--- src/rtl/cpu_sequencer_pkg.sv ---
// Shared constants for the multi-cycle sequencer: ALU memory-mode codes and
// the 3-bit state encoding that trace/debug logic decodes.
package cpu_sequencer_pkg;

  localparam logic [1:0] MEM_NOP   = 2'b00;
  localparam logic [1:0] MEM_READ  = 2'b01;
  localparam logic [1:0] MEM_WRITE = 2'b10;

  typedef enum logic [2:0] {
    S_FETCH     = 3'd0,
    S_DECODE    = 3'd1,
    S_REGREAD   = 3'd2,
    S_EXECUTE   = 3'd3,
    S_MEMORY    = 3'd4,
    S_WRITEBACK = 3'd5,
    S_HALTED    = 3'd6,
    S_FAULT     = 3'd7
  } seq_state_t;

  function automatic logic is_mem_access(input logic [1:0] mode);
    return (mode == MEM_READ) || (mode == MEM_WRITE);
  endfunction

endpackage

--- src/rtl/cpu_sequencer_mem_handshake_timer.sv ---
// Counts consecutive cycles a memory request waits without mem_ready and
// flags the cycle whose wait would reach the timeout limit.
module mem_handshake_timer #(
  parameter int unsigned MEM_TIMEOUT = 16
) (
  input  logic clk,
  input  logic reset,
  input  logic waiting,
  output logic expiring
);

  localparam logic [15:0] LAST = 16'(MEM_TIMEOUT - 1);

  logic [15:0] count;

  // Any non-waiting cycle clears, so every new request starts from zero.
  always_ff @(posedge clk) begin
    if (reset || !waiting) count <= '0;
    else                   count <= count + 16'd1;
  end

  assign expiring = (count == LAST);

endmodule

--- src/rtl/cpu_sequencer.sv ---
// Multi-cycle control unit for the 16-bit CPU: steps each instruction through
// six stages, owns the pc and drives the unified memory port handshake.
module cpu_sequencer
  import cpu_sequencer_pkg::*;
#(
  parameter logic [15:0] RESET_PC    = 16'h0000,
  parameter int unsigned MEM_TIMEOUT = 16
) (
  input  logic        clk,
  input  logic        reset,
  input  logic        mem_ready,
  input  logic        alu_write_pc,
  input  logic        alu_write_rD,
  input  logic [1:0]  alu_memory_mode,
  input  logic [15:0] alu_out,
  input  logic        halt_req,
  output logic [15:0] pc,
  output logic        en_fetch,
  output logic        en_decode,
  output logic        en_regread,
  output logic        en_alu,
  output logic        en_regwrite,
  output logic        mem_req,
  output logic        mem_we,
  output logic        mem_addr_sel,
  output logic        halted,
  output logic        fault,
  output logic [15:0] instr_count
);

  seq_state_t state, state_next;
  logic       expiring;

  mem_handshake_timer #(.MEM_TIMEOUT(MEM_TIMEOUT)) u_timer (
    .clk     (clk),
    .reset   (reset),
    .waiting (mem_req & ~mem_ready),
    .expiring(expiring)
  );

  always_ff @(posedge clk) begin
    if (reset) begin
      state       <= S_FETCH;
      pc          <= RESET_PC;
      instr_count <= '0;
    end else begin
      state <= state_next;
      if (state == S_WRITEBACK) begin
        pc          <= alu_write_pc ? alu_out : pc + 16'd1;
        instr_count <= instr_count + 16'd1;
      end
    end
  end

  always_comb begin
    state_next   = state;
    en_fetch     = 1'b0;
    en_decode    = 1'b0;
    en_regread   = 1'b0;
    en_alu       = 1'b0;
    en_regwrite  = 1'b0;
    mem_req      = 1'b0;
    mem_we       = 1'b0;
    mem_addr_sel = 1'b0;
    halted       = 1'b0;
    fault        = 1'b0;
    case (state)
      S_FETCH: begin
        mem_req  = 1'b1;
        en_fetch = mem_ready;
        if (mem_ready)     state_next = S_DECODE;
        else if (expiring) state_next = S_FAULT;
      end
      S_DECODE: begin
        en_decode  = 1'b1;
        state_next = S_REGREAD;
      end
      S_REGREAD: begin
        en_regread = 1'b1;
        state_next = S_EXECUTE;
      end
      S_EXECUTE: begin
        en_alu     = 1'b1;
        state_next = S_MEMORY;
      end
      S_MEMORY: begin
        if (is_mem_access(alu_memory_mode)) begin
          mem_req      = 1'b1;
          mem_addr_sel = 1'b1;
          mem_we       = (alu_memory_mode == MEM_WRITE);
          if (mem_ready)     state_next = S_WRITEBACK;
          else if (expiring) state_next = S_FAULT;
        end else if (alu_memory_mode == MEM_NOP) begin
          state_next = S_WRITEBACK;
        end else begin
          state_next = S_FAULT;
        end
      end
      S_WRITEBACK: begin
        en_regwrite = alu_write_rD;
        state_next  = halt_req ? S_HALTED : S_FETCH;
      end
      S_HALTED: begin
        halted = 1'b1;
        if (!halt_req) state_next = S_FETCH;
      end
      S_FAULT: fault = 1'b1;
      default: state_next = S_FAULT;
    endcase
    // Strobes and the memory request stay low for as long as reset is held.
    if (reset) begin
      en_fetch     = 1'b0;
      en_decode    = 1'b0;
      en_regread   = 1'b0;
      en_alu       = 1'b0;
      en_regwrite  = 1'b0;
      mem_req      = 1'b0;
      mem_we       = 1'b0;
      mem_addr_sel = 1'b0;
    end
  end

endmodule
--- config.mk ---
export PLATFORM = asap7
export DESIGN_NAME = cpu_sequencer
export DESIGN_NICKNAME = d
export VERILOG_FILES = /design/src/rtl/cpu_sequencer_pkg.sv /design/src/rtl/cpu_sequencer_mem_handshake_timer.sv /design/src/rtl/cpu_sequencer.sv
export SDC_FILE = /design/constraint.sdc
export NUM_CORES = 1
export LEC_CHECK = 0
export ABC_AREA = 1
export BUFFER_PORTS_ARGS = -buffer_cell BUFx3_ASAP7_75t_R
export CORE_ASPECT_RATIO = 0.7
export CORE_MARGIN = 2
export CORE_UTILIZATION = 35
export CORNER = WC
export CTS_CLUSTER_DIAMETER = 25
export DETAILED_ROUTE_END_ITERATION = 8
export PLACE_DENSITY = 0.59
export SETUP_SLACK_MARGIN = 30.0
export SLEW_MARGIN = 20
export SYNTH_ARGS = -nofsm -noshare
export SYNTH_HDL_FRONTEND = slang
export SYNTH_HIERARCHICAL = 1
export SYNTH_MINIMUM_KEEP_SIZE = 0
export SYNTH_SLANG_ARGS = --single-unit
--- constraint.sdc ---
# times in ps, capacitances in fF
create_clock -name clk -period 520 [get_ports clk]
set_input_delay 78 -clock clk [delete_from_list [all_inputs] [get_ports clk]]
set_output_delay 78 -clock clk [all_outputs]
set_load 0.5 [all_outputs]
==> results of run 1 <==
-- worst min-delay path by stage --
stage	end	start	cells after the start	slack, ps
final	pc[5]	alu_out[5]	3	23
after global routing	pc[5]	alu_out[5]	3	21
after CTS	pc[5]	alu_out[5]	3	20
after detailed placement	instr_count[7]	instr_count[7]	1	88
after global placement	instr_count[7]	instr_count[7]	1	86
after floorplan	instr_count[7]	instr_count[7]	1	82
-- cell families after synthesis --
group | Yosys count | synth area share (%)
buffers and inverters | 80 | 8.69
XOR/XNOR | 2 | 0.677
AND/OR/NAND/NOR | 202 | 39.4
AO/OA/AOI/OAI | 94 | 21.2
flip-flops | 51 | 30.0
-- critical path, cell delays in order, from the launching register on --
cell	delay [ps]
DFFHQNx1	87
INVx1	43
NAND2x1	42
INVx2	25
AO21x1	45
AND2x2	35
BUFx3	27
-- area by class of cell --
| class | instances | share of cell area, % |
|---|---|---|
| multi-input cells | 298 | 52.5 |
| clock buffers | 8 | 2.04 |
| inverters | 67 | 5.29 |
| flip-flops and latches | 51 | 25.7 |
| repair buffers | 73 | 10.9 |
| well taps | 72 | 3.63 |
-- through the flow --
| stage | worst slack (ps) | std cells | hold slack, ps | utilization (%) | area (um2) |
|---|---|---|---|---|---|
| after floorplan | 38.5 | 429 | 82.4 | - | 49.5 |
| after global placement | 80.5 | 560 | 86.2 | 41.1 | 56.6 |
| after detailed placement | 74.6 | 560 | 88.0 | 41.1 | 56.6 |
| after CTS | 38.9 | 568 | 20.5 | 42.0 | 57.8 |
| after global routing | 31.5 | 569 | 20.6 | 42.1 | 57.8 |
| final | 55.1 | 569 | 22.9 | 42.1 | 57.8 |
-- placed cells by master (no fill, tap or decap) --
cell      synthesis  routed
INVx2             3       5
BUFx3             4      66
XOR2x1            1       1
NOR2x2           13      13
NAND3x2           1       1
NOR2x1           62      62
INVx3             2       2
NAND3x1           3       3
DFFHQNx1         51      51
BUFx2             7       7
AOI21x1          29      29
OAI21x1          26      26
AOI221x1          2       2
INVx1            62      60
AND4x1            6       6
OA21x2           18      18
XNOR2x2           1       1
AND3x2            1       1
OA211x2           3       3
BUFx4             0       5
BUFx24            0       1
AO21x1           15      15
BUFx4f            0       2
NOR3x1            2       2
AOI211x1          1       1
NAND2x1          65      65
AND3x1           18      18
NAND2x2           7       7
OR2x2             1       1
AND2x2           17      17
OR3x1             6       6
-- metal layers --
metal / vias to the layer above / part of all wire [%] / routed length, um / GRT usage (%)
M1: 1483 / - / - / -
M2: 1866 / 45 / 457 / 12.3
M3: 163 / 42 / 424 / 8.48
M4: 35 / 9.9 / 100 / 2.04
M5: 0 / 3.2 / 32 / 1.05
M6: 0 / 0 / 0 / 0
M7: - / 0 / 0 / 0
-- state kept, by name (all words and copies together), names as in the netlist --
name and count:
instr_count 16, state 3, u_timer/count 16, pc 16
-- timing repair --
action,4_1_cts,5_1_grt
setup endpoints to repair,0,1
resized for setup,0,1
setup buffers,0,1
-- where the power goes --
group | total, mW | internal, mW | switching (mW)
registers | 0.103 | 0.0986 | 0.00403
clock network | 0.0645 | 0.0342 | 0.0302
logic | 0.0677 | 0.0303 | 0.0368
==> flow_metrics.py, run 1 <==
metrics = {
    "outcome": {
        "outcome": "finished clean",
    },
    "timing": {
        "hold_violations": 0,
        "maxSlewHeadroom_pct": 48.8,
        "report.final.slew_viol_count": 0,
        "finalSetupTns_ps": 0,
        "worstMarginPinSlew_ps": 164,
        "period_minus_slack_ps": 465,
        "fmax_mhz": 2150,
        "fin_skew_ps": 7.04,
        "grt_setup_unrepaired": "no",
        "period_share_pct": 89.4,
        "setup_violations": 0,
    },
    "setup_path": {
        "cp-endpoint": "mem_req",
        "reg2reg_slack_ps": 82,
        "crit_fanout": 6,
        "start_kind": "flip-flop",
        "arrival_ps": 387,
        "endpoint_kind": "output pin",
        "worst-r2r-cell-count": 10,
        "worst-endpoint-required_ps": 442,
        "crit_start": "state[2]",
        "r2r_end": "u_timer/count[11]",
        "critical_path_class": "flip-flop to output pin",
        "r2r_start": "state[2]",
    },
    "synth": {
        "synth_area_leaders": "DFFHQNx1, NAND2x1, NOR2x1, AOI21x1, OAI21x1",
        "ys_types": 30,
        "ys_seq_area_share_pct": 30.0,
        "syn_avg_cell_area_um2": 0.115,
        "synth_top_area_share_pct": 30.0,
        "ys.flop_type": "DFFHQNx1",
        "synth.net_count": 453,
        "synthArstFlopShare_pct": 0,
        "ys_warn_count": 33,
        "synth_area_leader_cell": "DFFHQNx1",
        "ys_ff_latch": 51,
        "yosysMostFrequentCell": "NAND2x1",
        "synth_area_um2": 49.5,
        "syn_inst": 429,
        "ys_top_cells_by_count": "NAND2x1, INVx1, NOR2x1",
    },
    "hold_path": {
        "worstHoldPathType": "primary input to flip-flop",
    },
    "route": {
        "viasPerCell": 6.23,
        "dr.pass1.iters": 2,
        "vias": 3547,
        "wl_um": 1010,
        "postRouteAntennaNets": 0,
        "dr.first_iter.drc_count": 46,
        "wl_per_cell_um": 1.78,
        "drc": 0,
    },
    "pwr": {
        "p_per_area_mw_per_mm2": 4060,
        "leakagePower_nw": 750,
        "peakVddDrop_mv": 1.85,
        "finalPower_uw": 235,
    },
    "cells_and_area": {
        "area.growth.synth_to_final_pct": 16.8,
        "area.sequential_um2": 14.9,
        "diodes": 0,
        "multi_input_area_um2": 30.3,
        "nNetsFinal": 520,
        "fillCellCount": 715,
        "layout-drive-gt1-share_pct": 30.2,
    },
    "placed_design": {
        "port_buffers": 65,
        "dp_hpwl_um": 812,
        "finalWeightedCongestion": 0.532,
    },
    "flow_run": {
        "maxCapViolCount": 0,
    },
    "floorplan": {
        "die_area_um2": 254,
        "row_count": 36,
        "core_um2": 138,
        "io_pins": 66,
        "start_util_pct": 36.0,
        "die_y_um": 14.0,
        "die_w_um": 18.2,
    },
    "clocking": {
        "cts_tree": "done",
        "cts_buffers": 5,
        "clock_latency_ps": 86,
        "clock_path_buffers": 2,
        "cts_hold_buf": 0,
        "clock-sinks": 51,
        "htreeDepth": 2,
        "clock-root-buffer": "BUFx4",
        "clk_pin_slew_ps": 46,
    },
    "global_route": {
        "grt_pass1_wl_um": 1620,
        "grt_usage_pct": 4.86,
        "grt_pass1_vias": 3316,
        "grt.overflow.total": 0,
        "grt_max_degree": 19,
    },
}
Note: power is estimated with default switching activity, not from simulation.
==> run 2: changes to the inputs <==
--- a/config.mk
+++ b/config.mk
@@ -11,6 +11,7 @@
 export CORE_MARGIN = 2
 export CORE_UTILIZATION = 35
 export CORNER = WC
+export CTS_BUF_LIST = BUFx8_ASAP7_75t_R BUFx16f_ASAP7_75t_R
 export CTS_CLUSTER_DIAMETER = 25
 export DETAILED_ROUTE_END_ITERATION = 8
 export PLACE_DENSITY = 0.59
==> constraint.sdc (replaced) <==
# times in ps, capacitances in fF
create_clock -name clk -period 540 [get_ports clk]
set_input_delay 81 -clock clk [delete_from_list [all_inputs] [get_ports clk]]
set_output_delay 81 -clock clk [all_outputs]
set_load 0.5 [all_outputs]
==> flow_metrics.py, run 2 (synthesis gave the netlist of run 1 again) <==
metrics = {
    "outcome": {
        "outcome": "finished clean",
    },
    "route": {
        "wl_um": 1010,
        "viasPerCell": 6.21,
        "dr.first_iter.drc_count": 44,
        "drc": 0,
        "wl_m2_um": 467,
        "wl_per_cell_um": 1.77,
        "postRouteAntennaNets": 0,
        "dr.pass1.iters": 2,
        "m4_length_um": 86,
        "routed.top_layer": "M5",
        "vias": 3522,
        "dr_wl_m3_um": 414,
    },
    "timing": {
        "fmax_mhz": 2090,
        "report.final.slew_viol_count": 0,
        "period_minus_slack_ps": 478,
        "setup_violations": 0,
        "hold_violations": 0,
        "whs_ps": 47.0,
        "finalSetupTns_ps": 0,
        "fin_skew_ps": 4.64,
        "period_share_pct": 88.5,
        "maxSlewHeadroom_pct": 49.5,
        "worstMarginPinSlew_ps": 162,
        "grt_setup_unrepaired": "no",
    },
    "cells_and_area": {
        "stdcell_area_um2": 57.6,
        "reg_top3": "instr_count: 16 flops, pc: 16 flops, u_timer/count: 16 flops",
        "nNetsFinal": 518,
        "layout-drive-gt1-share_pct": 29.7,
        "final_cell_mix": "NAND2x1, BUFx3, NOR2x1",
        "diodes": 0,
        "area.growth.synth_to_final_pct": 16.3,
    },
    "global_route": {
        "grt_pass1_wl_um": 1640,
        "grt_max_degree": 21,
        "grt_usage_pct": 4.89,
        "grt_pass1_vias": 3385,
        "grt.overflow.total": 0,
    },
    "floorplan": {
        "start_util_pct": 36.0,
        "core_um2": 138,
        "row_count": 36,
        "die_y_um": 14.0,
        "io_pins": 66,
        "die_w_um": 18.2,
        "die_area_um2": 254,
    },
    "clocking": {
        "cts_buffers": 5,
        "htreeDepth": 2,
        "clock_path_buffers": 2,
        "clock-root-buffer": "BUFx8",
        "clk_pin_slew_ps": 28,
        "cts_hold_buf": 0,
        "clock-sinks": 51,
        "cts_tree": "done",
        "clock_latency_ps": 71,
    },
    "pwr": {
        "p_per_area_mw_per_mm2": 3800,
        "peakVddDrop_mv": 1.44,
        "finalPower_uw": 219,
        "leakagePower_nw": 744,
    },
    "setup_path": {
        "cpLargestDelayFamily": "flip-flops",
        "endpoint_kind": "output pin",
        "worst-r2r-cell-count": 10,
        "start_kind": "flip-flop",
        "crit_fanout": 6,
        "cp_slowest_cell": "DFFHQNx1",
        "worst-endpoint-required_ps": 459,
        "slowest_delay_ps": 108,
        "critical_path_class": "flip-flop to output pin",
        "cp_cell_sequence": "INVx2, NAND2x1, INVx1, AO21x1, AND2x2, BUFx3",
        "worst-path-buf-inv": 3,
        "crit_cells": 6,
        "arrival_ps": 397,
    },
    "placed_design": {
        "dp_hpwl_um": 812,
        "port_buffers": 65,
        "postPlaceCellArea_um2": 56.5,
        "finalWeightedCongestion": 0.541,
    },
    "hold_path": {
        "worstHoldPathType": "primary input to flip-flop",
        "hold_depth": 3,
    },
    "flow_run": {
        "maxCapViolCount": 0,
    },
}
-- run 2: changes by cell type in the layout (fill, tap and decap cells not counted), sizes merged --
cell  previous run  this run
BUF             81        76
INV             67        70
-- run 2: final cells by class --
class	instances	area, um2
Clock buffer	5	0.875
Clock inverter	3	0.190
Fill cell	702	79.9
Inverter	67	3.06
Multi-Input combinational cell	298	30.3
Sequential cell	51	14.9
Tap cell	72	2.10
Timing Repair Buffer	71	6.17
-- run 2: metrics by stage --
stage	setup slack [ps]	utilization, %	std cells
after global placement	64.0	41.1	558
after detailed placement	60.0	41.1	558
after CTS	37.2	41.8	566
final	61.9	41.9	567
after floorplan	58.5	-	429
after global routing	48.5	41.9	567
-- run 2: worst paths after layout --
path                       start                 to  slack (ps)
hold / removal        alu_out[5]              pc[5]          47
hold reg to reg   instr_count[7]     instr_count[7]          85
setup / recovery        state[2]            mem_req          62
setup reg to reg        state[2]  u_timer/count[11]          81
-- run 2: power breakdown --
part / leakage, nW / internal, mW / total (mW) / switching [mW]
combinational: 597 / 0.0279 / 0.0624 / 0.0339
sequential: 129 / 0.0957 / 0.101 / 0.00485
clock: 19.0 / 0.0263 / 0.0560 / 0.0297
total: 744 / 0.150 / 0.219 / 0.0684
-- run 2: layer usage --
layer	up-vias	track usage, %
M1	1479	-
M5	0	1.18
M3	151	8.54
M7	-	0
M2	1855	12.5
M4	37	1.76
M6	0	0
-- run 2: repair_timing --
action	in CTS	in global routing
resized for setup	0	1
setup buffers	0	1
endpoints found under the hold margin	0	0
setup endpoints to repair	0	1
-- run 2: worst register-to-register path: stages (launching register included) --
cell and delay (ps):
DFFHQNx1 109, INVx2 46, NAND2x1 24, INVx1 32, AO21x1 46, AND3x1 42, INVx1 14, NOR2x1 21
INVx2 41, AO21x1 51, NOR2x2 15
